This run uses the IHP SG13G2 PDK with a modified .lib file. The gates' delay, capacitance and power values were changed, so the results differ from those of the original IHP SG13G2. The other PDK files (.lef, .gds, wire RC) are unchanged.

`src/rtl/piezo_tone_decoder_if.sv`:
```
// Tone path bundle: square wave into the decoder and the decoded note coming back.
interface piezo_tone_decoder_if;
    logic       tone_in;
    logic [3:0] mode;
    logic       valid;
    logic       note_change;

    modport master (output tone_in, input mode, valid, note_change);
    modport slave  (input tone_in, output mode, valid, note_change);
endinterface

```
`src/rtl/piezo_tone_decoder.sv`:
```
// Square-wave half-period meter that matches against the 8-note table and
// reports a debounced note code (0 = silence/unknown).
module piezo_tone_decoder #(
    parameter int TOL       = 8,
    parameter int MATCH_CNT = 3,
    parameter int TIMEOUT   = 4000
) (
    input  logic                 clk_1MHz,
    input  logic                 rst,
    piezo_tone_decoder_if.slave  tone
);
    typedef enum logic [1:0] {IDLE, ACQUIRE, LOCKED} state_t;

    localparam logic [12:0] TOL_W     = 13'(TOL);
    localparam logic [11:0] TIMEOUT_W = 12'(TIMEOUT);
    localparam logic [2:0]  MATCH_W   = 3'(MATCH_CNT);

    function automatic logic [12:0] nom(input int k);
        case (k)
            1:       nom = 13'd1912;
            2:       nom = 13'd1704;
            3:       nom = 13'd1518;
            4:       nom = 13'd1433;
            5:       nom = 13'd1276;
            6:       nom = 13'd1137;
            7:       nom = 13'd1013;
            default: nom = 13'd957;
        endcase
    endfunction

    logic        sync1_q, sync1_d, sync2_q, sync2_d, prev_q, prev_d;
    logic [11:0] hp_cnt_q, hp_cnt_d;
    logic [2:0]  run_q, run_d;
    logic [3:0]  run_code_q, run_code_d;
    state_t      state_q, state_d;
    logic [3:0]  mode_q, mode_d;
    logic        valid_q, valid_d;
    logic        note_change_q, note_change_d;

    logic        tone_edge;
    logic [12:0] hp;
    logic [3:0]  code;

    assign tone_edge = sync2_q ^ prev_q;
    // hp is one more than the count, since the count is cleared on the edge cycle itself
    assign hp = {1'b0, hp_cnt_q} + 13'd1;

    always_comb begin
        code = 4'd0;
        for (int k = 1; k <= 8; k++)
            if ((hp + TOL_W >= nom(k)) && (hp <= nom(k) + TOL_W))
                code = 4'(k);
    end

    always_comb begin
        sync1_d    = tone.tone_in;
        sync2_d    = sync1_q;
        prev_d     = sync2_q;
        hp_cnt_d   = hp_cnt_q;
        run_d      = run_q;
        run_code_d = run_code_q;
        state_d    = state_q;
        mode_d     = mode_q;

        if (tone_edge)
            hp_cnt_d = 12'd0;
        else if (hp_cnt_q != TIMEOUT_W)
            hp_cnt_d = hp_cnt_q + 12'd1;

        if (tone_edge) begin
            if (code == 4'd0)
                run_d = 3'd0;
            else if (code == run_code_q)
                run_d = (run_q >= MATCH_W) ? MATCH_W : run_q + 3'd1;
            else begin
                run_d      = 3'd1;
                run_code_d = code;
            end

            // A pending note change while LOCKED keeps the old mode until it qualifies
            if (code == 4'd0) begin
                state_d = IDLE;
                mode_d  = 4'd0;
            end else if (run_d == MATCH_W) begin
                state_d = LOCKED;
                mode_d  = run_code_d;
            end else if (state_q == IDLE) begin
                state_d = ACQUIRE;
            end
        end else if (hp_cnt_q == TIMEOUT_W) begin
            state_d = IDLE;
            mode_d  = 4'd0;
            run_d   = 3'd0;
        end

        valid_d       = (mode_d != 4'd0);
        note_change_d = (mode_d != mode_q);
    end

    always_ff @(posedge clk_1MHz or posedge rst) begin
        if (rst) begin
            sync1_q       <= 1'b0;
            sync2_q       <= 1'b0;
            prev_q        <= 1'b0;
            hp_cnt_q      <= 12'd0;
            run_q         <= 3'd0;
            run_code_q    <= 4'd0;
            state_q       <= IDLE;
            mode_q        <= 4'd0;
            valid_q       <= 1'b0;
            note_change_q <= 1'b0;
        end else begin
            sync1_q       <= sync1_d;
            sync2_q       <= sync2_d;
            prev_q        <= prev_d;
            hp_cnt_q      <= hp_cnt_d;
            run_q         <= run_d;
            run_code_q    <= run_code_d;
            state_q       <= state_d;
            mode_q        <= mode_d;
            valid_q       <= valid_d;
            note_change_q <= note_change_d;
        end
    end

    assign tone.mode        = mode_q;
    assign tone.valid       = valid_q;
    assign tone.note_change = note_change_q;
endmodule

```
`src/flat_wrapper.sv`:
```
// flat-port wrapper written by rule: the top's interface ports become plain ports
module piezo_tone_decoder_flat 
#(
    parameter int TOL       = 8,
    parameter int MATCH_CNT = 3,
    parameter int TIMEOUT   = 4000
)
  (clk_1MHz, rst, tone_tone_in, tone_mode, tone_valid, tone_note_change);
  piezo_tone_decoder_if tone_i ();
  input  logic clk_1MHz;
  input  logic rst;
  input wire logic [$bits(tone_i.tone_in)-1:0] tone_tone_in;
  output wire logic [$bits(tone_i.mode)-1:0] tone_mode;
  output wire logic [$bits(tone_i.valid)-1:0] tone_valid;
  output wire logic [$bits(tone_i.note_change)-1:0] tone_note_change;
  assign tone_i.tone_in = tone_tone_in;
  assign tone_mode = tone_i.mode;
  assign tone_valid = tone_i.valid;
  assign tone_note_change = tone_i.note_change;
  piezo_tone_decoder #(.TOL(TOL), .MATCH_CNT(MATCH_CNT), .TIMEOUT(TIMEOUT)) u_core (.clk_1MHz(clk_1MHz), .rst(rst), .tone(tone_i));
endmodule
```
`config.mk`:
```
export PLATFORM = ihp-sg13g2
export DESIGN_NAME = piezo_tone_decoder_flat
export DESIGN_NICKNAME = d
export VERILOG_FILES = /design/src/rtl/piezo_tone_decoder_if.sv /design/src/rtl/piezo_tone_decoder.sv /design/src/flat_wrapper.sv
export SDC_FILE = /design/constraint.sdc
export NUM_CORES = 1
export LEC_CHECK = 0
export ABC_CLOCK_PERIOD_IN_PS = 3700
export BUFFER_PORTS_ARGS = -buffer_cell sg13g2_buf_4
export CORE_ASPECT_RATIO = 0.8
export CORE_UTILIZATION = 62
export DETAILED_ROUTE_END_ITERATION = 6
export LIB_FILES = /design/modified/sg13g2_stdcell_typ_1p20V_25C.lib
export PLACE_DENSITY_LB_ADDON = 0.08
export SLEW_MARGIN = 20
export SYNTH_ARGS = -nofsm -noshare
export SYNTH_HDL_FRONTEND = slang
export SYNTH_SLANG_ARGS = --single-unit
```
`constraint.sdc`:
```
create_clock -name clk_1MHz -period 3.7 [get_ports clk_1MHz]
set_input_delay 0.555 -clock clk_1MHz [delete_from_list [all_inputs] [get_ports clk_1MHz]]
set_output_delay 0.555 -clock clk_1MHz [all_outputs]
set_load 0.05 [all_outputs]
```
`ihp-sg13g2_excerpts/config.mk`:
```
# From ihp-sg13g2/config.mk (excerpt)
# The design's config.mk overrides what is set with ?=.
export DONT_USE_CELLS += \
sg13g2_lgcp_1 \
sg13g2_sighold \
sg13g2_slgcp_1 \
sg13g2_dfrbp_2
export CORE_MARGIN ?= 17.5
export PLACE_DENSITY ?= 0.65
export MIN_ROUTING_LAYER    ?= Metal2
export MAX_ROUTING_LAYER    ?= Metal5
```
`ihp-sg13g2_excerpts/tech.lef`:
```
# From ihp-sg13g2/lef/sg13g2_tech.lef (excerpt)
LAYER Metal2
  TYPE ROUTING ;
  DIRECTION VERTICAL ;
  PITCH 0.48 ;
  WIDTH 0.20 ;
END Metal2
LAYER Metal3
  TYPE ROUTING ;
  DIRECTION HORIZONTAL ;
  PITCH 0.42 ;
  WIDTH 0.20 ;
END Metal3
LAYER Metal4
  TYPE ROUTING ;
  DIRECTION VERTICAL ;
  PITCH 0.48 ;
  WIDTH 0.20 ;
END Metal4
LAYER Metal5
  TYPE ROUTING ;
  DIRECTION HORIZONTAL ;
  PITCH 0.42 ;
  WIDTH 0.20 ;
END Metal5
# From ihp-sg13g2/lef/sg13g2_stdcell.lef (excerpt)
SITE CoreSite
  CLASS CORE ;
  SIZE 0.48 BY 3.78 ;
END CoreSite
```
`ihp-sg13g2_excerpts/setRC.tcl`:
```
# From ihp-sg13g2/setRC.tcl (excerpt)
# Resistance in kohm and capacitance in pF, per um of wire. Final timing uses extracted values instead.
set_layer_rc -layer Metal2 -resistance 2.53519E-03 -capacitance 1.69121E-04
set_layer_rc -layer Metal3 -resistance 1.54329E-03 -capacitance 1.82832E-04
set_layer_rc -layer Metal4 -resistance 6.31424E-04 -capacitance 1.66454E-04
set_layer_rc -layer Metal5 -resistance 6.84051E-04 -capacitance 8.57431E-05
set_wire_rc -signal -resistance 2.07259E-03 -capacitance 1.73072E-04
set_wire_rc -clock -resistance 2.48603E-03 -capacitance 1.44812E-04
```
`ihp-sg13g2_excerpts/modified/cells.lib`:
```
/* modified .lib: these are not the original PDK's values */
/* An excerpt, not the whole library; the values are the modified ones that the flow read. It holds,
   for a selection of cell families, the type with the most instances after synthesis of run 1. Some
   cells of the worst setup path after synthesis of run 1 are included. Some of that path's arcs
   have their delay table, with only the index points near the path's slews and loads. Of an arc's
   conditions, only those that set its delay on the path are kept. The other tables are samples, cut
   to their first index points. Other cells, attributes and tables are omitted. */
/* /design/modified/sg13g2_stdcell_typ_1p20V_25C.lib (modified) */
library (sg13g2_stdcell_typ_1p20V_25C) {
  delay_model : table_lookup;
  capacitive_load_unit (1,pf);
  leakage_power_unit : "1pW";
  time_unit : "1ns";
  voltage_unit : "1V";
  input_threshold_pct_fall : 50;
  input_threshold_pct_rise : 50;
  nom_voltage : 1.2;
  output_threshold_pct_fall : 50;
  output_threshold_pct_rise : 50;
  slew_lower_threshold_pct_fall : 20;
  slew_lower_threshold_pct_rise : 20;
  slew_upper_threshold_pct_fall : 80;
  slew_upper_threshold_pct_rise : 80;
  power_lut_template (POWER_7x7ds1) {
    variable_1 : input_transition_time;
    variable_2 : total_output_net_capacitance;
  }
  lu_table_template (TIMING_DELAY_7x7ds1) {
    variable_1 : input_net_transition;
    variable_2 : total_output_net_capacitance;
  }
  power_lut_template (passive_POWER_7x1ds1) {
    variable_1 : input_transition_time;
  }
  cell (sg13g2_a21oi_1) {
    area : 9.072;
    cell_leakage_power : 78.9891;
    pin (Y) {
      direction : "output";
      function : "!((A1*A2)+B1)";
    }
    pin (A1) {
      direction : "input";
      capacitance : 0.00229058;
    }
    pin (A2) {
      direction : "input";
      capacitance : 0.00231761;
    }
    pin (B1) {
      direction : "input";
      capacitance : 0.0021875;
    }
  }
  cell (sg13g2_a21oi_2) {
    area : 14.5152;
    pin (Y) {
      direction : "output";
      function : "!((A1*A2)+B1)";
      timing () {
        related_pin : "B1";
        timing_sense : negative_unate;
        timing_type : combinational;
        when : "(A1 * !A2)";
        cell_rise (TIMING_DELAY_7x7ds1) {
          index_1 ("0.3294, 0.6408");
          index_2 ("0.001, 0.0468, 0.078");
          values ( \
            "0.100709, 0.302829, 0.402213", \
            "0.128411, 0.393009, 0.514772" \
          );
        }
      }
    }
    pin (A1) {
      direction : "input";
      capacitance : 0.00441791;
    }
    pin (A2) {
      direction : "input";
      capacitance : 0.00462101;
    }
    pin (B1) {
      direction : "input";
      capacitance : 0.00428648;
    }
  }
  cell (sg13g2_a221oi_1) {
    area : 14.5152;
    pin (Y) {
      direction : "output";
      function : "!((A1*A2)+(B1*B2)+C1)";
      timing () {
        related_pin : "B1";
        timing_sense : negative_unate;
        timing_type : combinational;
        when : "(A1 * !A2 * B2 * !C1)";
        cell_rise (TIMING_DELAY_7x7ds1) {
          index_1 ("0.0966, 0.174");
          index_2 ("0.001, 0.0234, 0.039");
          values ( \
            "0.120884, 0.32269, 0.459461", \
            "0.14017, 0.348398, 0.485512" \
          );
        }
      }
    }
    pin (A1) {
      direction : "input";
      capacitance : 0.00225458;
    }
    pin (A2) {
      direction : "input";
      capacitance : 0.00228188;
    }
    pin (B1) {
      direction : "input";
      capacitance : 0.00222264;
    }
    pin (B2) {
      direction : "input";
      capacitance : 0.00229565;
    }
    pin (C1) {
      direction : "input";
      capacitance : 0.00217048;
    }
  }
  cell (sg13g2_a22oi_1) {
    area : 10.8486;
    pin (Y) {
      direction : "output";
      function : "!((A1*A2)+(B1*B2))";
      timing () {
        related_pin : "A1";
        timing_sense : negative_unate;
        timing_type : combinational;
        when : "(A2 * B1)";
        cell_rise (TIMING_DELAY_7x7ds1) {
          index_1 ("0.0186, 0.0966");
          index_2 ("0.001, 0.0234, 0.039");
          values ( \
            "0.0535345, 0.183694, 0.272984", \
            "0.0812077, 0.216667, 0.306326" \
          );
        }
      }
    }
    pin (A1) {
      direction : "input";
      capacitance : 0.00235874;
    }
    pin (A2) {
      direction : "input";
      capacitance : 0.00235272;
    }
    pin (B1) {
      direction : "input";
      capacitance : 0.00230878;
    }
    pin (B2) {
      direction : "input";
      capacitance : 0.0022917;
    }
  }
  cell (sg13g2_and2_1) {
    area : 9.072;
    cell_leakage_power : 154.123;
    pin (X) {
      direction : "output";
      function : "(A*B)";
      timing () {
        related_pin : "A";
        timing_sense : positive_unate;
        timing_type : combinational;
        cell_rise (TIMING_DELAY_7x7ds1) {
          index_1 ("0.0186, 0.0966, 0.174");
          index_2 ("0.001, 0.0234, 0.039");
          values ( \
            "0.102098, 0.208026, 0.275329", \
            "0.15167, 0.259097, 0.326283", \
            "0.184201, 0.2929, 0.360434" \
          );
        }
      }
    }
    pin (A) {
      direction : "input";
      capacitance : 0.00233916;
    }
    pin (B) {
      direction : "input";
      capacitance : 0.00233323;
    }
  }
  cell (sg13g2_buf_1) {
    area : 7.2576;
    cell_leakage_power : 137.896;
    pin (X) {
      direction : "output";
      function : "A";
      timing () {
        related_pin : "A";
        timing_sense : positive_unate;
        timing_type : combinational;
        cell_rise (TIMING_DELAY_7x7ds1) {
          index_1 ("0.0186, 0.0966, 0.174");
          index_2 ("0.001, 0.0234");
          values ( \
            "0.0487069, 0.113009", \
            "0.0813148, 0.146243", \
            "0.101712, 0.167363" \
          );
        }
      }
    }
    pin (A) {
      direction : "input";
      capacitance : 0.00190125;
    }
  }
  cell (sg13g2_dfrbpq_1) {
    area : 48.9888;
    cell_leakage_power : 336.941;
    pin (Q) {
      direction : "output";
      function : "IQ";
      timing () {
        related_pin : "CLK";
        timing_sense : non_unate;
        timing_type : rising_edge;
        cell_rise (TIMING_DELAY_7x7ds1) {
          index_1 ("0.0186, 0.0966");
          index_2 ("0.001, 0.0234, 0.039");
          values ( \
            "0.223526, 0.316825, 0.378767", \
            "0.277253, 0.371374, 0.433482" \
          );
        }
      }
    }
    pin (CLK) {
      direction : "input";
      capacitance : 0.00296356;
      internal_power () {
        rise_power (passive_POWER_7x1ds1) {
          index_1 ("0.0186, 0.0966, 0.174");
          values ( \
            "0.0148027, 0.0142851, 0.0143204" \
          );
        }
      }
    }
    pin (D) {
      direction : "input";
      capacitance : 0.00151899;
    }
    pin (RESET_B) {
      direction : "input";
      capacitance : 0.00544273;
    }
    ff (IQ,IQN) {
      clear : "RESET_B'";
      clocked_on : "CLK";
      next_state : "D";
    }
  }
  cell (sg13g2_inv_1) {
    area : 5.4432;
    cell_leakage_power : 67.4134;
    pin (Y) {
      direction : "output";
      function : "!(A)";
      timing () {
        related_pin : "A";
        timing_sense : negative_unate;
        timing_type : combinational;
        cell_rise (TIMING_DELAY_7x7ds1) {
          index_1 ("0.0186, 0.0966");
          index_2 ("0.001, 0.0234");
          values ( \
            "0.0300245, 0.123949", \
            "0.0581568, 0.185973" \
          );
        }
      }
    }
    pin (A) {
      direction : "input";
      capacitance : 0.00223661;
    }
  }
  cell (sg13g2_mux2_1) {
    area : 18.144;
    cell_leakage_power : 238.949;
    pin (X) {
      direction : "output";
      function : "(!S*A0)+(S*A1)";
      timing () {
        related_pin : "A0";
        timing_sense : positive_unate;
        timing_type : combinational;
        cell_rise (TIMING_DELAY_7x7ds1) {
          index_1 ("0.0186, 0.0966, 0.174");
          index_2 ("0.001, 0.0234");
          values ( \
            "0.0824283, 0.156109", \
            "0.119481, 0.193509", \
            "0.144695, 0.219655" \
          );
        }
      }
    }
    pin (A0) {
      direction : "input";
      capacitance : 0.00236347;
    }
    pin (A1) {
      direction : "input";
      capacitance : 0.00245192;
    }
    pin (S) {
      direction : "input";
      capacitance : 0.00429276;
    }
  }
  cell (sg13g2_nand2_1) {
    area : 7.2576;
    cell_leakage_power : 70.6837;
    pin (Y) {
      direction : "output";
      function : "!(A*B)";
    }
    pin (A) {
      direction : "input";
      capacitance : 0.00297251;
    }
    pin (B) {
      direction : "input";
      capacitance : 0.00306746;
    }
  }
  cell (sg13g2_nand4_1) {
    area : 10.8864;
    pin (Y) {
      direction : "output";
      function : "!(A*B*C*D)";
      timing () {
        related_pin : "A";
        timing_sense : negative_unate;
        timing_type : combinational;
        cell_fall (TIMING_DELAY_7x7ds1) {
          index_1 ("0.0186, 0.0966, 0.174");
          index_2 ("0.001, 0.0234");
          values ( \
            "0.0851419, 0.351953", \
            "0.124093, 0.401556", \
            "0.151537, 0.45109" \
          );
        }
      }
    }
    pin (A) {
      direction : "input";
      capacitance : 0.00295716;
    }
    pin (B) {
      direction : "input";
      capacitance : 0.00310065;
    }
    pin (C) {
      direction : "input";
      capacitance : 0.00311994;
    }
    pin (D) {
      direction : "input";
      capacitance : 0.00308932;
    }
  }
  cell (sg13g2_nor2_1) {
    area : 7.2576;
    cell_leakage_power : 89.5574;
    pin (Y) {
      direction : "output";
      function : "!(A+B)";
      timing () {
        related_pin : "A";
        timing_sense : negative_unate;
        timing_type : combinational;
        cell_rise (TIMING_DELAY_7x7ds1) {
          index_1 ("0.0186, 0.0966, 0.174");
          index_2 ("0.001, 0.0234");
          values ( \
            "0.0482401, 0.198855", \
            "0.0754522, 0.234646", \
            "0.0902382, 0.265875" \
          );
        }
      }
      internal_power () {
        related_pin : "B";
        rise_power (POWER_7x7ds1) {
          index_1 ("0.0186, 0.0966");
          index_2 ("0.001, 0.0234, 0.039");
          values ( \
            "0.00313466, 0.00372097, 0.00372449", \
            "0.0030176, 0.00336552, 0.00341536" \
          );
        }
      }
    }
    pin (A) {
      direction : "input";
      capacitance : 0.00343597;
    }
    pin (B) {
      direction : "input";
      capacitance : 0.00329854;
    }
  }
  cell (sg13g2_o21ai_1) {
    area : 9.072;
    cell_leakage_power : 78.5168;
    pin (Y) {
      direction : "output";
      function : "!((A1+A2)*B1)";
      timing () {
        related_pin : "A1";
        timing_sense : negative_unate;
        timing_type : combinational;
        cell_rise (TIMING_DELAY_7x7ds1) {
          index_1 ("0.0186, 0.0966, 0.174");
          index_2 ("0.001, 0.0234, 0.039");
          values ( \
            "0.0882308, 0.295188, 0.436899", \
            "0.12586, 0.337962, 0.480047", \
            "0.150327, 0.37457, 0.517175" \
          );
        }
      }
      internal_power () {
        related_pin : "B1";
        rise_power (POWER_7x7ds1) {
          index_1 ("0.0186, 0.0966, 0.174");
          index_2 ("0.001, 0.0234, 0.039");
          values ( \
            "0.00279635, 0.00364434, 0.00363175", \
            "0.00254311, 0.00325461, 0.00331896", \
            "0.00278794, 0.00301576, 0.00324091" \
          );
        }
      }
    }
    pin (A1) {
      direction : "input";
      capacitance : 0.00286582;
    }
    pin (A2) {
      direction : "input";
      capacitance : 0.00283951;
    }
    pin (B1) {
      direction : "input";
      capacitance : 0.00272819;
    }
  }
  cell (sg13g2_or3_1) {
    area : 12.7008;
    cell_leakage_power : 96.3192;
    pin (X) {
      direction : "output";
      function : "(A+B+C)";
      timing () {
        related_pin : "A";
        timing_sense : positive_unate;
        timing_type : combinational;
        cell_rise (TIMING_DELAY_7x7ds1) {
          index_1 ("0.0186, 0.0966, 0.174");
          index_2 ("0.001, 0.0234");
          values ( \
            "0.0806955, 0.165246", \
            "0.131802, 0.216846", \
            "0.166549, 0.252958" \
          );
        }
      }
    }
    pin (A) {
      direction : "input";
      capacitance : 0.00249046;
    }
    pin (B) {
      direction : "input";
      capacitance : 0.00242652;
    }
    pin (C) {
      direction : "input";
      capacitance : 0.00230696;
    }
  }
  cell (sg13g2_xnor2_1) {
    area : 14.5152;
    cell_leakage_power : 171.395;
    pin (Y) {
      direction : "output";
      function : "!(A^B)";
      timing () {
        related_pin : "A";
        timing_sense : non_unate;
        timing_type : combinational;
        cell_rise (TIMING_DELAY_7x7ds1) {
          index_1 ("0.0186, 0.0966, 0.174");
          index_2 ("0.001, 0.0234, 0.039");
          values ( \
            "0.069627, 0.238611, 0.353724", \
            "0.10488, 0.279786, 0.395365", \
            "0.12678, 0.31535, 0.431927" \
          );
        }
      }
    }
    pin (A) {
      direction : "input";
      capacitance : 0.0053407;
    }
    pin (B) {
      direction : "input";
      capacitance : 0.00483389;
    }
  }
}
```
The following results are with the modified .lib, not the original.
### Yosys cells after proc, flatten, opt, wreduce, memory -nomap -nowiden

Cells that the tools add are included.

| operators by class | value |
|---|---|
| add/subtract/negate cells | 4 |
| reductions and logical operators | 12 |
| eq/ne operators | 5 |
| bitwise operators | 1 |
| mux-type cells | 22 |
| order comparisons | 17 |

Operators by type and width:

| cell | count |
|---|---|
| $ge A13 B11 Y1 const B | 6 |
| $le A13 B11 Y1 const B | 6 |
| $mux W3 | 10 |
| $mux W4 | 7 |
| $ge A13 B10 Y1 const B | 2 |
| $le A13 B10 Y1 const B | 2 |
| $mux W12 | 2 |
| $add A12 B1 Y13 const B | 1 |
| $add A13 B4 Y13 const B | 1 |
| $add A12 B1 Y12 const B | 1 |
| $eq A12 B12 Y1 const B | 1 |
| $ne A12 B12 Y1 const B | 1 |
| $logic_and A1 B1 Y1 | 8 |
| $eq A4 B4 Y1 | 1 |
| $logic_not A4 Y1 | 1 |
| $mux W2 | 2 |
| $ne A4 B4 Y1 | 1 |
| $reduce_bool A2 Y1 | 2 |
| $reduce_bool A4 Y1 | 1 |
| $add A3 B1 Y3 const B | 1 |
| $eq A3 B2 Y1 const B | 1 |
| $ge A3 B2 Y1 const B | 1 |
| $mux W1 | 1 |
| $xor A1 B1 Y1 | 1 |

| word-level totals | value |
|---|---|
| bits of input ports | 3 |
| output and inout bits | 6 |
| register bits | 28 |
| word-level logic and storage cells | 70 |

### Longest topological paths before layout

Gate-level depths: netlist of run 1.

| depth | value |
|---|---|
| depth after elaboration | 21 |
| depth in mapped cells | 15 |
| depth with buffers taken out | 11 |

### Worst setup path after synthesis of run 1

Ideal clock, no wire load.

| path | value |
|---|---|
| path type | register -> register |
| from | register u_core.hp_cnt_q[7] |
| to | register u_core.note_change_q, in the netlist u_core.tone.note_change |
| slack | 1.049 ns |
| path buffers | 0 |
| required time | 3.489 ns |
| stages on the path, launching flop included | 12 |
| data arrival time | 2.440 ns |
| clock period less this slack | 2.651 ns |
| library setup time | 0.211 ns |
| path through | dfrbpq_1 -> nand4_1 -> a21oi_2 -> and2_1 -> o21ai_1 -> a22oi_1 -> nand3_1 -> a221oi_1 -> nand4_1 -> and4_1 -> o21ai_1 -> nand4_1 |

| between the ends | value |
|---|---|
| word-level cells in the longest chain between the ends | 21 |
| elaborated cells on any way between the ends | 48 |
| those cells by class | add/sub (2); order compare (16); eq/ne (4); mux (17); reduce/logical (9) |

RTL lines:

| item | RTL line | text |
|---|---|---|
| start: declaration | piezo_tone_decoder.sv:32 | `logic [11:0] hp_cnt_q, hp_cnt_d;` |
| start signal: assignment | piezo_tone_decoder.sv:116 | `hp_cnt_q <= hp_cnt_d;` |
| $add A12 B1 Y13 | piezo_tone_decoder.sv:46 | `assign hp = {1'b0, hp_cnt_q} + 13'd1;` |
| $add A13 B4 Y13 | piezo_tone_decoder.sv:51 | `if ((hp + TOL_W >= nom(k)) && (hp <= nom(k) + TOL_W))` |
| $ge A13 B11 Y1 | piezo_tone_decoder.sv:51 |  |
| $logic_and A1 B1 Y1 | piezo_tone_decoder.sv:51 |  |
| $mux W1 | piezo_tone_decoder.sv:51 |  |
| $mux W2 (2 in a row) | piezo_tone_decoder.sv:51 |  |
| $mux W3 (4 in a row) | piezo_tone_decoder.sv:51 |  |
| $mux W4 | piezo_tone_decoder.sv:51 |  |
| [... 2 more ...] | - |  |
| $mux W3 | piezo_tone_decoder.sv:71 | `if (code == 4'd0)` |
| $mux W3 | piezo_tone_decoder.sv:70 | `if (tone_edge) begin` |
| $eq A3 B2 Y1 | piezo_tone_decoder.sv:84 | `end else if (run_d == MATCH_W) begin` |
| $mux W4 | piezo_tone_decoder.sv:84 |  |
| $mux W4 | piezo_tone_decoder.sv:81 | `if (code == 4'd0) begin` |
| $mux W4 (*) | piezo_tone_decoder.sv:70 |  |
| $ne A4 B4 Y1 (*) | piezo_tone_decoder.sv:97 | `note_change_d = (mode_d != mode_q);` |
| net u_core.note_change_d | piezo_tone_decoder.sv:38 | `logic note_change_q, note_change_d;` |
| end signal: assignment | piezo_tone_decoder.sv:122 | `note_change_q <= note_change_d;` |
| end: declaration | piezo_tone_decoder.sv:38 |  |

The timed path passes the listed nets; every way through them passes the cells marked *. The select of a mux whose other input is x is not followed.
A chain may end at the register's enable or synchronous reset.

### Worst setup path in the final report of run 1

Ends and elaborated chain as after synthesis.

### Use of the excerpt's cells after synthesis of run 1

Instances and area:

| cell | count | area of all instances (um2) |
|---|---|---|
| nor2_1 | 29 | 210.5 |
| dfrbpq_1 | 27 | 1322.7 |
| o21ai_1 | 26 | 235.9 |
| nand2_1 | 22 | 159.7 |
| a21oi_1 | 21 | 190.5 |
| buf_1 | 19 | 137.9 |
| nand4_1 | 13 | 141.5 |
| and2_1 | 12 | 108.9 |
| inv_1 | 11 | 59.9 |
| xnor2_1 | 10 | 145.2 |
| a221oi_1 | 8 | 116.1 |
| or3_1 | 4 | 50.8 |
| a22oi_1 | 4 | 43.4 |
| mux2_1 | 2 | 36.3 |
| a21oi_2 | 1 | 14.5 |
| types not in the excerpt (13) | 81 | 883.6 |
| all cells | 290 | 3857.3 |

### Slew, load and delay along the worst setup path after synthesis of run 1

Ideal clock, no wire load.

| launch | value |
|---|---|
| path type | register -> register |
| clock arrival at the launching flip-flop | 0.0000 ns |

Arc by arc:

| cell | arc | edge in and out | input transition (ns) | load capacitance (pF) | arc delay (ns) |
|---|---|---|---|---|---|
| dfrbpq_1 | CLK -> Q | rise -> rise | 0.0000 | 0.0139 | 0.2644 |
| nand4_1 | C -> Y | rise -> fall | 0.0955 | 0.0199 | 0.3844 |
| a21oi_2 | B1 -> Y | fall -> rise | 0.3715 | 0.0201 | 0.1924 |
| and2_1 | A -> X | rise -> rise | 0.1586 | 0.0060 | 0.2019 |
| o21ai_1 | A2 -> Y | rise -> fall | 0.0654 | 0.0053 | 0.0960 |
| a22oi_1 | A1 -> Y | fall -> rise | 0.0754 | 0.0076 | 0.1134 |
| nand3_1 | C -> Y | rise -> fall | 0.1076 | 0.0054 | 0.1692 |
| a221oi_1 | B1 -> Y | fall -> rise | 0.1165 | 0.0127 | 0.2320 |
| nand4_1 | C -> Y | rise -> fall | 0.2234 | 0.0082 | 0.2899 |
| and4_1 | D -> X | fall -> fall | 0.2108 | 0.0028 | 0.2441 |
| o21ai_1 | A1 -> Y | fall -> rise | 0.0438 | 0.0030 | 0.1189 |
| nand4_1 | A -> Y | rise -> fall | 0.1028 | 0.0015 | 0.1329 |

| end of the path | value |
|---|---|
| data arrival time | 2.4395 ns |
| required time | 3.4890 ns |
| slack | 1.0495 ns |

The following results are with the modified .lib, not the original.
==> summary.txt, run 1 <==
Floorplan
  – Effective utilization at floorplan: 64.5%
  – Die Area: 13000 um2
  – Die width: 123 um
  – Standard-cell row count: 18
  – I/O pins: 9
  – Vertical die dimension: 106 um
  – Placeable Area: around 6000 um2
  – Number of well-tap cells placed: 0

Timing
  – Final count of hold timing violations: 0
  – Slew margin rel.: 84.8%
  – Max-slew violation count: 0
  – Pins over their fanout limit: 0
  – Achievable clock frequency: 0.294 GHz
  – Clock skew: 6.05 ps
  – Final setup vio count: 0
  – RSZ-0062 raised after global routing: no
  – Minimum clock period: 3400 ps
  – Accumulated negative setup slack: 0 ps
  – Final worst-path cycle share: 92.0%
  – Measured slew at the worst slew-check pin: 382 ps

CTS
  – Count of H-tree levels built during CTS: 2
  – Clock Path Buffers: 2
  – Clock tree sinks: 27
  – Root Buffer Master: sg13g2_buf_4
  – Latest clock arrival within the worst-skew pair: 190 ps
  – Count of hold-fix buffers inserted at cts: 0
  – Clock tree from TritonCTS: built
  – Clock slew at the register clock pins of the worst setup and hold paths: ~50 ps
  – Total clock buffers created by CTS: 5
  – Post-CTS Setup Repair Bufs: 0
  – Number of gates given a new drive strength after cts: 0

Cells and area
  – Number of nets in the final layout: 311
  – Footprint of the multi-input gates: 2330 um2
  – Fraction of final layout cells with drive strength greater than 1: 4.89%
  – Layout overhead on the synthesized area: 5.79%
  – Number of fill cells in the layout: around 310
  – Sequential Area: 1320 um2
  – Non-Filler Instances: approximately 300
  – Antenna cells: 0

Yosys
  – Synthesized netlist cell count: 290
  – Biggest area consumer among synthesized cells: sg13g2_dfrbpq_1
  – Synthesized Nets: 293
  – Top cell type's share of synthesized area: 34.3%
  – Top post-synthesis cells by area: sg13g2_dfrbpq_1, sg13g2_o21ai_1, sg13g2_nor2_1
  – Proportion of synthesized chip area in sequential cells: 34.3%
  – Number of register bits inferred by synthesis: 27
  – Post-synthesis instance area: between 3000 and 4000 um2
  – Number of warnings issued by yosys: 1
  – Netlist cell types: 28
  – Post-synthesis area per instance: 13.3 um2

GRT
  – Grt total ovfl: 0
  – Number of global-route vias before repair: 2193
  – Global-route wire length before repair: 13.0 mm
  – Tot GR Track Use: 8.48%
  – Number of antenna violations at the first check in global routing: 0
  – Largest net degree at the start of global routing: 9

Flow run
  – Max Cap Violations: 0

Worst setup path
  – Data required time at the worst endpoint: 3680 ps
  – Startpoint type of the worst setup path: register
  – Count of cells along the worst register-to-register path: 12
  – Biggest fanout along the worst timing path: 8
  – Category of the most critical setup path: reg -> reg
  – Crit path arrival time: 3390 ps
  – Critical path endpoint category: register

Placed design
  – Last weighted congestion value of the routability-driven placer: 0.532
  – Final HPWL from detailed placement: 5.97 mm
  – Count of input and output buffers: 8
  – DP Cell Count: between 300 and 400

Power
  – Static power due to leakage: 102 nW
  – IR Drop Worst-Case VDD: 0.00199 V
  – Power density of the placed cells: between 150 and 200 nW/um2
  – Post-route total power: 0.769 mW

Worst hold path
  – Instance count along the most critical hold path: 0
  – Worst Hold Class: reg -> reg

Routing
  – Final Routed Wirelength: 7.73 mm
  – Average wire length per cell after detail routing: 25.2 um
  – Number of nets with antenna violations after routing: 0
  – Residual DRC count: 0
  – Total iterations of the first detailed-routing run: 4
  – Via-to-Cell Ratio: approximately 7.2
  – First DRT Iteration DRCs: about 140
  – Vias post-DR: between 2000 and 2500

Run status
  – Run status: completed
[metrics by stage]
| stage | setup slack [ps] | hold slack (ps) | instance area, um2 | util, % |
|---|---|---|---|---|
| 2_1_floorplan | 1050 | 266 | 3860 | - |
| 3_3_place_gp | 453 | 272 | 3990 | 66.8 |
| 3_5_place_dp | 488 | 274 | 3990 | 66.8 |
| 4_1_cts | 429 | 293 | 4080 | 68.3 |
| 5_1_grt | 43.1 | 305 | 4080 | 68.3 |
| 6_report | 297 | 290 | 4080 | 68.3 |
[Yosys cell counts]
cell,n
sg13g2_nor2_1,29
sg13g2_dfrbpq_1,27
sg13g2_a21o_1,10
sg13g2_buf_1,19
sg13g2_nand2b_1,3
sg13g2_a221oi_1,8
sg13g2_a21oi_2,1
sg13g2_buf_2,1
sg13g2_a22oi_1,4
sg13g2_nand3_1,14
sg13g2_nand4_1,13
sg13g2_xnor2_1,10
sg13g2_and4_1,8
sg13g2_or2_1,4
sg13g2_nand2_1,22
sg13g2_mux2_1,2
sg13g2_inv_1,11
sg13g2_o21ai_1,26
sg13g2_and2_1,12
sg13g2_and3_1,5
sg13g2_nor4_1,6
sg13g2_xor2_1,3
sg13g2_nor2b_1,10
sg13g2_nand3b_1,2
sg13g2_nor3_1,12
sg13g2_a21oi_1,21
sg13g2_or4_1,3
sg13g2_or3_1,4
[layout make-up]
type / instances / share of cell area (%)
multi-input cells: 232 / 57.0
flip-flops and latches: 27 / 32.4
repair buffers: 31 / 6.94
clock buffers: 6 / 2.13
inverters: 11 / 1.47
[path summary, 6_finish.rpt]
| kind | startpoint | to | slack, ps |
|---|---|---|---|
| worst max register to register | u_core.hp_cnt_q[7] | u_core.tone.note_change | 300 |
| min in group asynchronous | rst | u_core.hp_cnt_q[10] | 890 |
| worst min register to register | u_core.sync1_q | u_core.prev_d | 290 |
| max in group asynchronous | rst | u_core.run_code_q[1] | 2290 |
| worst max-delay path | u_core.hp_cnt_q[7] | u_core.tone.note_change | 300 |
| worst min-delay path | u_core.sync1_q | u_core.prev_d | 290 |
[cells by family (layout without fill, tap and decap cells)]
family / count (synthesis) / after routing / share of synthesized area, %
xor gates and xnor gates: 13 / 13 / 4.89
DFF: 27 / 27 / 34.3
AOI/OAI and AO/OA: 70 / 70 / 18.9
buffers and inverters: 31 / 48 / 5.36
muxes: 2 / 2 / 0.941
and+or+nand+nor: 147 / 147 / 35.7
[registers in the layout, summed over array words and instances (netlist names)]
| signal | count |
|---|---|
| u_core.run_code_q | 4 |
| u_core.tone.note_change | 1 |
| u_core.prev_d | 1 |
| u_core.tone.valid | 1 |
| u_core.sync1_q | 1 |
| u_core.prev_q | 1 |
| u_core.tone.mode | 4 |
| u_core.hp_cnt_q | 12 |
| u_core.run_q | 2 |
[metal layers]
metal	track usage [%]	wire length, um	vias up
Metal5	0	35	-
Metal4	0	340	4
Metal3	14.8	3980	75
Metal2	19.8	3370	1052
Metal1	-	-	1093
[worst max-delay path: stages (launching register included)]
cell	delay (ps)
sg13g2_dfrbpq_1	350
sg13g2_buf_1	210
sg13g2_nand4_1	350
sg13g2_nor3_1	170
sg13g2_o21ai_1	180
sg13g2_a21o_1	190
sg13g2_nand2_1	130
sg13g2_nand3_1	220
sg13g2_a221oi_1	350
sg13g2_nand4_1	440
sg13g2_and4_1	300
sg13g2_o21ai_1	130
sg13g2_nand4_1	150
[where the power goes]
group	total, mW	switching, mW	internal [mW]
logic	0.0524	0.0257	0.0266
registers	0.550	0.00884	0.541
clock network	0.166	0.0637	0.102
total	0.769	0.0983	0.670
[cell usage in the layout (no fill, tap or decap), types with 3 or more instances in the layout]
cell type	instances
sg13g2_a21o_1	10
sg13g2_a21oi_1	21
sg13g2_a221oi_1	8
sg13g2_a22oi_1	4
sg13g2_and2_1	12
sg13g2_and3_1	5
sg13g2_and4_1	8
sg13g2_buf_1	23
sg13g2_buf_4	14
sg13g2_dfrbpq_1	27
sg13g2_inv_1	11
sg13g2_nand2_1	22
sg13g2_nand2b_1	3
sg13g2_nand3_1	14
sg13g2_nand4_1	13
sg13g2_nor2_1	29
sg13g2_nor2b_1	10
sg13g2_nor3_1	12
sg13g2_nor4_1	6
sg13g2_o21ai_1	26
sg13g2_or2_1	4
sg13g2_or3_1	4
sg13g2_or4_1	3
sg13g2_xnor2_1	10
sg13g2_xor2_1	3
Power figures use the tool's default switching activity.
==> inputs of run 2 (changes only) <==
--- a/config.mk
+++ b/config.mk
@@ -5,10 +5,11 @@
 export SDC_FILE = /design/constraint.sdc
 export NUM_CORES = 1
 export LEC_CHECK = 0
+export ABC_AREA = 1
 export ABC_CLOCK_PERIOD_IN_PS = 3700
 export BUFFER_PORTS_ARGS = -buffer_cell sg13g2_buf_4
 export CORE_ASPECT_RATIO = 0.8
-export CORE_UTILIZATION = 62
+export CORE_UTILIZATION = 63
 export DETAILED_ROUTE_END_ITERATION = 6
 export LIB_FILES = /design/modified/sg13g2_stdcell_typ_1p20V_25C.lib
 export PLACE_DENSITY_LB_ADDON = 0.08
==> constraint.sdc (replaced) <==
create_clock -name clk_1MHz -period 3.7 [get_ports clk_1MHz]
set_input_delay 1.11 -clock clk_1MHz [delete_from_list [all_inputs] [get_ports clk_1MHz]]
set_output_delay 1.11 -clock clk_1MHz [all_outputs]
set_load 0.05 [all_outputs]
The following results are with the modified .lib, not the original.
==> run 2 against run 1 <==
  * Largest power group unchanged
  * Worst hold slack improved by 4.4 ps
  * Sequential share of layout area shrank 4.5 points
  * Via count grew 13%
  * Critical path type unchanged
  * Critical endpoint unchanged
  * Critical path depth increased by 15
==> summary.txt, run 2 <==
Run status
  – Run status: completed

Timing
  – Final setup vio count: 0
  – Clock skew: 1.89 ps
  – Achievable clock frequency: roughly 0.28 GHz
  – Final count of hold timing violations: 0
  – Max-slew violation count: 0
  – Measured slew at the worst slew-check pin: 392 ps
  – Pins over their fanout limit: 0
  – Final worst-path cycle share: 95.7%
  – Slew margin rel.: 84.3%
  – Minimum clock period: ~3500 ps

Routing
  – Residual DRC count: 0
  – Via-to-Cell Ratio: 5.99
  – Average wire length per cell after detail routing: 21.6 um
  – Total iterations of the first detailed-routing run: 4
  – Number of nets with antenna violations after routing: 0
  – Vias post-DR: between 2000 and 3000
  – First DRT Iteration DRCs: 123
  – Final Routed Wirelength: about 9.0 mm

Yosys
  – Proportion of synthesized chip area in sequential cells: approximately 31%
  – Top post-synthesis cells by area: sg13g2_dfrbpq_1, sg13g2_nor2_1, sg13g2_a21oi_1
  – Most numerous cell types in the synthesized netlist: sg13g2_nor2_1, sg13g2_inv_1, sg13g2_a21oi_1
  – Synthesized Nets: 372
  – Post-synthesis area per instance: 11.4 um2
  – Most instantiated library cell after synthesis: sg13g2_nor2_1
  – Number of register bits inferred by synthesis: 27
  – Synthesized netlist cell count: 369
  – Post-synthesis instance area: 4220 um2
  – Number of warnings issued by yosys: 1
  – Netlist cell types: 28
  – Top cell type's share of synthesized area: 31.3%
  – Top flip-flop cell by instance count after synthesis: sg13g2_dfrbpq_1
  – Biggest area consumer among synthesized cells: sg13g2_dfrbpq_1

Power
  – IR Drop Worst-Case VDD: 0.00280 V
  – Share of total power in combinational logic: between 6 and 7%
  – Switching part of the total power: between 10% and 20%
  – Internal power: 0.664 mW
  – Share of total power in sequential cells: 72.2%
  – Clk pwr share: 21.3%
  – Power spent charging and discharging nets: 0.0952 mW
  – Power density of the placed cells: 160 nW/um2
  – Static power due to leakage: about 110 nW

Placed design
  – Final HPWL from detailed placement: 7.22 mm
  – Last weighted congestion value of the routability-driven placer: around 0.54
  – DP Cell Count: a little under 400
  – Count of input and output buffers: 8

Worst setup path
  – Critical path endpoint category: register
  – Count of cells along the worst register-to-register path: 27
  – Worst path bufs/invs: 7
  – Cell repeated most along the worst path: sg13g2_a21oi_1
  – Data required time at the worst endpoint: roughly 3700 ps
  – Category of cells accounting for the largest share of critical-path delay: simple AND/OR/NAND/NOR gates
  – Crit path arrival time: roughly 3600 ps
  – Maximum single-stage delay on the critical path: 320 ps
  – Biggest fanout along the worst timing path: 7
  – Startpoint type of the worst setup path: register
  – R2R Setup Slk: 160 ps
  – Library cell contributing the largest single delay on the critical path: sg13g2_dfrbpq_2
  – Category of the most critical setup path: reg -> reg
  – Crit Reg-Reg Endpoint: u_core.tone.note_change
  – Origin of the critical flop-to-flop path: u_core.hp_cnt_q[0]

CTS
  – Clock tree sinks: 27
  – Clock Path Buffers: 2
  – Clock slew at the register clock pins of the worst setup and hold paths: approximately 50 ps
  – Clock tree from TritonCTS: built
  – Count of H-tree levels built during CTS: 2
  – Latest clock arrival within the worst-skew pair: around 180 ps
  – Total clock buffers created by CTS: 5
  – Root Buffer Master: sg13g2_buf_4
  – Count of hold-fix buffers inserted at cts: 0

Cells and area
  – Layout overhead on the synthesized area: 12.8%
  – Utilization after layout: slightly above 70%
  – Highest-count cells in the layout ignoring fill and taps: sg13g2_nor2_1, sg13g2_inv_1, sg13g2_a21oi_1
  – Most common library cell in the layout ignoring fill and taps: sg13g2_nor2_1
  – Top reg by flops: u_core.hp_cnt_q
  – Flip-flop count of the largest register, all copies and words added: 12
  – Fraction of final layout cells with drive strength greater than 1: a little over a fifth
  – Antenna cells: 0
  – Number of nets in the final layout: 422
  – Non-Filler Instances: 418

Worst hold path
  – Worst Hold Class: reg -> reg
  – Instance count along the most critical hold path: 0
  – Hold path start: u_core.sync1_q
  – Worst min-delay path endpoint: u_core.prev_d

GRT
  – Number of antenna violations at the first check in global routing: 0
  – Tot GR Track Use: 8.94%
  – Grt total ovfl: 0
  – Number of global-route vias before repair: 2480
  – Largest net degree at the start of global routing: 9
  – Global-route wire length before repair: 14.4 mm

Floorplan
  – Die Area: 13700 um2
  – Placeable Area: 6550 um2
  – Number of well-tap cells placed: 0
  – I/O pins: 9
  – Die width: 127 um
  – Standard-cell row count: 19
  – Vertical die dimension: 108 um
  – Effective utilization at floorplan: 64.5%

Flow run
  – Max Cap Violations: 0
[run 2: cell count changes after synthesis, moves of 9 or more]
cell / change
sg13g2_nor2_1: +53
sg13g2_and2_1: -12
sg13g2_nand2_2: +9
sg13g2_o21ai_1: -20
sg13g2_nand4_1: -12
sg13g2_nand2_1: +10
sg13g2_buf_1: -18
sg13g2_a21oi_1: +27
sg13g2_nor3_1: +12
sg13g2_nor3_2: +9
sg13g2_inv_1: +46
sg13g2_inv_2: +9
sg13g2_nor2_2: +12
[run 2: layout make-up]
class,count,area (um2)
fillers,339,1790
clock buffers,6,87.1
repair buffers,45,394
inverters,67,401
multi-input cells,273,2550
flip-flops and latches,27,1330
[run 2: worst register-to-register path, stage by stage (launching register included)]
cell and delay (ps):
sg13g2_dfrbpq_2 320, sg13g2_nand2_2 160, sg13g2_buf_1 110, sg13g2_nor4_2 190
sg13g2_nand3_1 270, sg13g2_nor3_2 230, sg13g2_buf_1 140, sg13g2_a21oi_1 110
sg13g2_inv_4 110, sg13g2_a21oi_1 80, sg13g2_inv_1 140, sg13g2_nor2_1 70
sg13g2_a21oi_1 140, sg13g2_nand2_2 120, sg13g2_inv_1 90, sg13g2_nor2_1 70
sg13g2_a21oi_1 80, sg13g2_nor2_1 70, sg13g2_nor2_2 80, sg13g2_nand2_2 90
sg13g2_nor2b_2 90, sg13g2_buf_2 130, sg13g2_a21oi_1 110, sg13g2_nor3_1 180
sg13g2_nor2_2 70, sg13g2_inv_2 50, sg13g2_nor2_2 30, sg13g2_nand2_1 50
[run 2: how the worst max path moves through the flow]
stage	start	end	cells after the start
2_1_floorplan	u_core.hp_cnt_q[0]	u_core.tone.note_change	25
3_3_place_gp	u_core.hp_cnt_q[4]	u_core.tone.note_change	24
3_5_place_dp	u_core.hp_cnt_q[4]	u_core.tone.note_change	26
4_1_cts	u_core.hp_cnt_q[4]	u_core.tone.note_change	25
5_1_grt	u_core.hp_cnt_q[0]	u_core.tone.note_change	31
6_report	u_core.hp_cnt_q[0]	u_core.tone.note_change	27
[run 2: what timing repair did]
action	CTS	global route
endpoints found under the hold margin	0	0
setup endpoints to repair	2	10
pin swaps	0	11
setup buffers	0	20
resized for setup	1	19
gates cloned	0	0
[run 2: metal layers]
metal / wire length (um) / vias up / track usage (%)
Metal1: - / 1305 / -
Metal2: 4110 / 1109 / 19.0
Metal3: 4420 / 89 / 16.4
Metal4: 503 / 2 / 0.539
Metal5: 7 / - / 0
[run 2: through the flow]
stage	cell area [um2]	hold WS [ps]	setup TNS, ps	power [mW]	setup WS, ps
after floorplan	4220	266	0	0.585	605
after global placement	4450	280	0	0.598	70.4
after detailed placement	4450	272	-74.7	0.599	-55.2
after CTS	4540	297	0	0.755	61.9
after global routing	4760	310	-125	0.777	-69.9
final	4760	295	0	0.759	158
[run 2: power by group through the flow]
| stage | registers, mW | logic [mW] | clock network (mW) |
|---|---|---|---|
| after CTS | 0.546 | 0.0464 | 0.163 |
| after floorplan | 0.552 | 0.0328 | 0 |
| after global placement | 0.553 | 0.0454 | 0 |
| after detailed placement | 0.553 | 0.0462 | 0 |
| after global routing | 0.548 | 0.0546 | 0.174 |
| final | 0.548 | 0.0493 | 0.162 |
[run 2: kinds of logic (layout without fill, tap and decap cells)]
group	Yosys count	count (layout)	synth area share [%]
buf+inv	69	118	9.54
xor+xnor	5	5	1.72
simple gates	200	200	41.6
compound gates	68	68	15.8
flops	27	27	31.3
==> inputs of run 3 (changes only) <==
--- a/config.mk
+++ b/config.mk
@@ -6,13 +6,14 @@
 export NUM_CORES = 1
 export LEC_CHECK = 0
 export ABC_AREA = 1
-export ABC_CLOCK_PERIOD_IN_PS = 3700
+export ABC_CLOCK_PERIOD_IN_PS = 4050
 export BUFFER_PORTS_ARGS = -buffer_cell sg13g2_buf_4
 export CORE_ASPECT_RATIO = 0.8
 export CORE_UTILIZATION = 63
 export DETAILED_ROUTE_END_ITERATION = 6
 export LIB_FILES = /design/modified/sg13g2_stdcell_typ_1p20V_25C.lib
-export PLACE_DENSITY_LB_ADDON = 0.08
+export MAX_ROUTING_LAYER = Metal4
+export PLACE_DENSITY = 0.82
 export SLEW_MARGIN = 20
 export SYNTH_ARGS = -nofsm -noshare
 export SYNTH_HDL_FRONTEND = slang
==> constraint.sdc (replaced) <==
create_clock -name clk_1MHz -period 4.05 [get_ports clk_1MHz]
set_input_delay 1.215 -clock clk_1MHz [delete_from_list [all_inputs] [get_ports clk_1MHz]]
set_output_delay 1.215 -clock clk_1MHz [all_outputs]
set_load 0.05 [all_outputs]
The following results are with the modified .lib, not the original.
==> run 3 against run 2 <==
  * Clock skew grew 2.1 ps
  * Via count shrank 2.2%
  * Clock-buffer cell count is the same
  * Sequential share of layout area grew 1.3 points
  * Critical endpoint unchanged
  * Routed wire length shrank 6.5%
  * Worst hold slack lost 3.9 ps
  * Die area is the same
  * Global-route usage grew 3.3 points
  * Highest routed layer is now Metal4
==> summary.txt, run 3 (synthesis gave the netlist of run 2 again) <==
Worst hold path
  – Worst Hold Class: reg -> reg

Worst setup path
  – Maximum single-stage delay on the critical path: around 340 ps
  – Startpoint type of the worst setup path: register
  – Biggest fanout along the worst timing path: 8
  – Critical path endpoint category: register
  – Crit path arrival time: 3730 ps
  – Data required time at the worst endpoint: 4070 ps
  – Library cell contributing the largest single delay on the critical path: sg13g2_dfrbpq_1
  – Category of the most critical setup path: reg -> reg
  – R2R Setup Slk: 340 ps

Power
  – IR Drop Worst-Case VDD: between 0.003 and 0.004 V
  – Post-route total power: ~0.69 mW
  – Static power due to leakage: 112 nW
  – Power density of the placed cells: 153 nW/um2

Timing
  – Slew margin rel.: 85.0%
  – Clock skew: 3.97 ps
  – Pins over their fanout limit: 0
  – Max-slew violation count: 0
  – Achievable clock frequency: 0.269 GHz
  – Final worst-path cycle share: between 90% and 100%
  – Minimum clock period: 3710 ps
  – Measured slew at the worst slew-check pin: around 380 ps
  – Final count of hold timing violations: 0
  – Worst hold margin: 291 ps
  – Final setup vio count: 0
  – Accumulated negative setup slack: 0 ps

Floorplan
  – Number of well-tap cells placed: 0
  – Standard-cell row count: 19
  – Effective utilization at floorplan: 64.5%
  – I/O pins: 9
  – Placeable Area: 6550 um2
  – Vertical die dimension: approximately 110 um
  – Die Area: 13700 um2
  – Die width: 127 um

Cells and area
  – Top reg by flops: u_core.hp_cnt_q
  – Antenna cells: 0
  – Most common library cell in the layout ignoring fill and taps: sg13g2_nor2_1
  – Layout overhead on the synthesized area: 7.31%
  – Flip-flop count of the largest register, all copies and words added: 12
  – Fraction of final layout cells with drive strength greater than 1: 17.4%
  – Number of nets in the final layout: 400
  – Number of fill cells in the layout: 356
  – Highest-count cells in the layout ignoring fill and taps: sg13g2_nor2_1, sg13g2_inv_1, sg13g2_a21oi_1

GRT
  – Global-route wire length before repair: 14.2 mm
  – Number of global-route vias before repair: between 2000 and 2500
  – Largest net degree at the start of global routing: 9
  – Number of antenna violations at the first check in global routing: 0
  – Grt total ovfl: 0
  – Tot GR Track Use: 12.3%

Routing
  – Residual DRC count: 0
  – Via-to-Cell Ratio: 6.18
  – Vias post-DR: 2449
  – Total iterations of the first detailed-routing run: 4
  – Number of nets with antenna violations after routing: 0
  – Average wire length per cell after detail routing: 21.3 um
  – Final Routed Wirelength: about 8.5 mm
  – First DRT Iteration DRCs: around 180

CTS
  – Count of H-tree levels built during CTS: 2
  – Total clock buffers created by CTS: 5
  – Root Buffer Master: sg13g2_buf_4
  – Clock tree from TritonCTS: built
  – Clock Path Buffers: 2
  – Clock slew at the register clock pins of the worst setup and hold paths: 50 ps
  – Count of hold-fix buffers inserted at cts: 0
  – Clock tree sinks: 27
  – Latest clock arrival within the worst-skew pair: 190 ps

Placed design
  – Count of input and output buffers: 8
  – Last weighted congestion value of the routability-driven placer: 0.666
  – Final HPWL from detailed placement: around 7 mm

Flow run
  – Max Cap Violations: 0

Run status
  – Run status: completed
==> run 3: final timing paths <==
path,start,depth (start not counted),endpoint
max in group asynchronous,rst,4,u_core.hp_cnt_q[10]
hold reg to reg,u_core.sync1_q,0,u_core.prev_d
setup reg to reg,u_core.hp_cnt_q[0],25,u_core.tone.note_change
setup / recovery,u_core.hp_cnt_q[0],25,u_core.tone.note_change
min in group asynchronous,rst,2,u_core.hp_cnt_q[3]
hold / removal,u_core.sync1_q,0,u_core.prev_d
==> run 3: worst max-delay path: cells and delay by family (launching register included) <==
kind                   cells  cell delay, ps
AO/OA/AOI/OAI              3             320
XOR/XNOR                   1             200
buffers and inverters      4             500
AND/OR/NAND/NOR           17            2190
flip-flops                 1             340
==> run 3: power by group <==
group | switching [mW] | internal [mW]
Clock | 0.0564 | 0.0933
Sequential | 0.00541 | 0.493
Combinational | 0.0259 | 0.0165
Total | 0.0878 | 0.603
==> run 3: stage by stage <==
stage	cell area (um2)	cells	util (%)	setup slack (ps)
after floorplan	4220	369	-	955
final	4530	396	69.2	336
after CTS	4480	391	68.4	334
after global placement	4390	385	67.1	407
after detailed placement	4390	385	67.1	363
after global routing	4530	396	69.2	-53.2
==> run 3: layout make-up <==
type	count	area, um2	share of cell area (%)
clock buffers	6	87.1	1.92
inverters	67	386	8.53
multi-input cells	273	2510	55.3
flip-flops and latches	27	1320	29.2
repair buffers	23	227	5.01
==> run 3: per-layer routing <==
layer,routed length [um],track usage [%],share of wire (%)
Metal2,3790,19.7,45
Metal3,4230,15.9,50
Metal4,430,0.269,5.1
Metal5,0,-,0
==> run 3: repair_timing <==
action | CTS | global route
endpoints found under the setup margin | 0 | 2
resized for setup | 0 | 2
setup buffers | 0 | 5
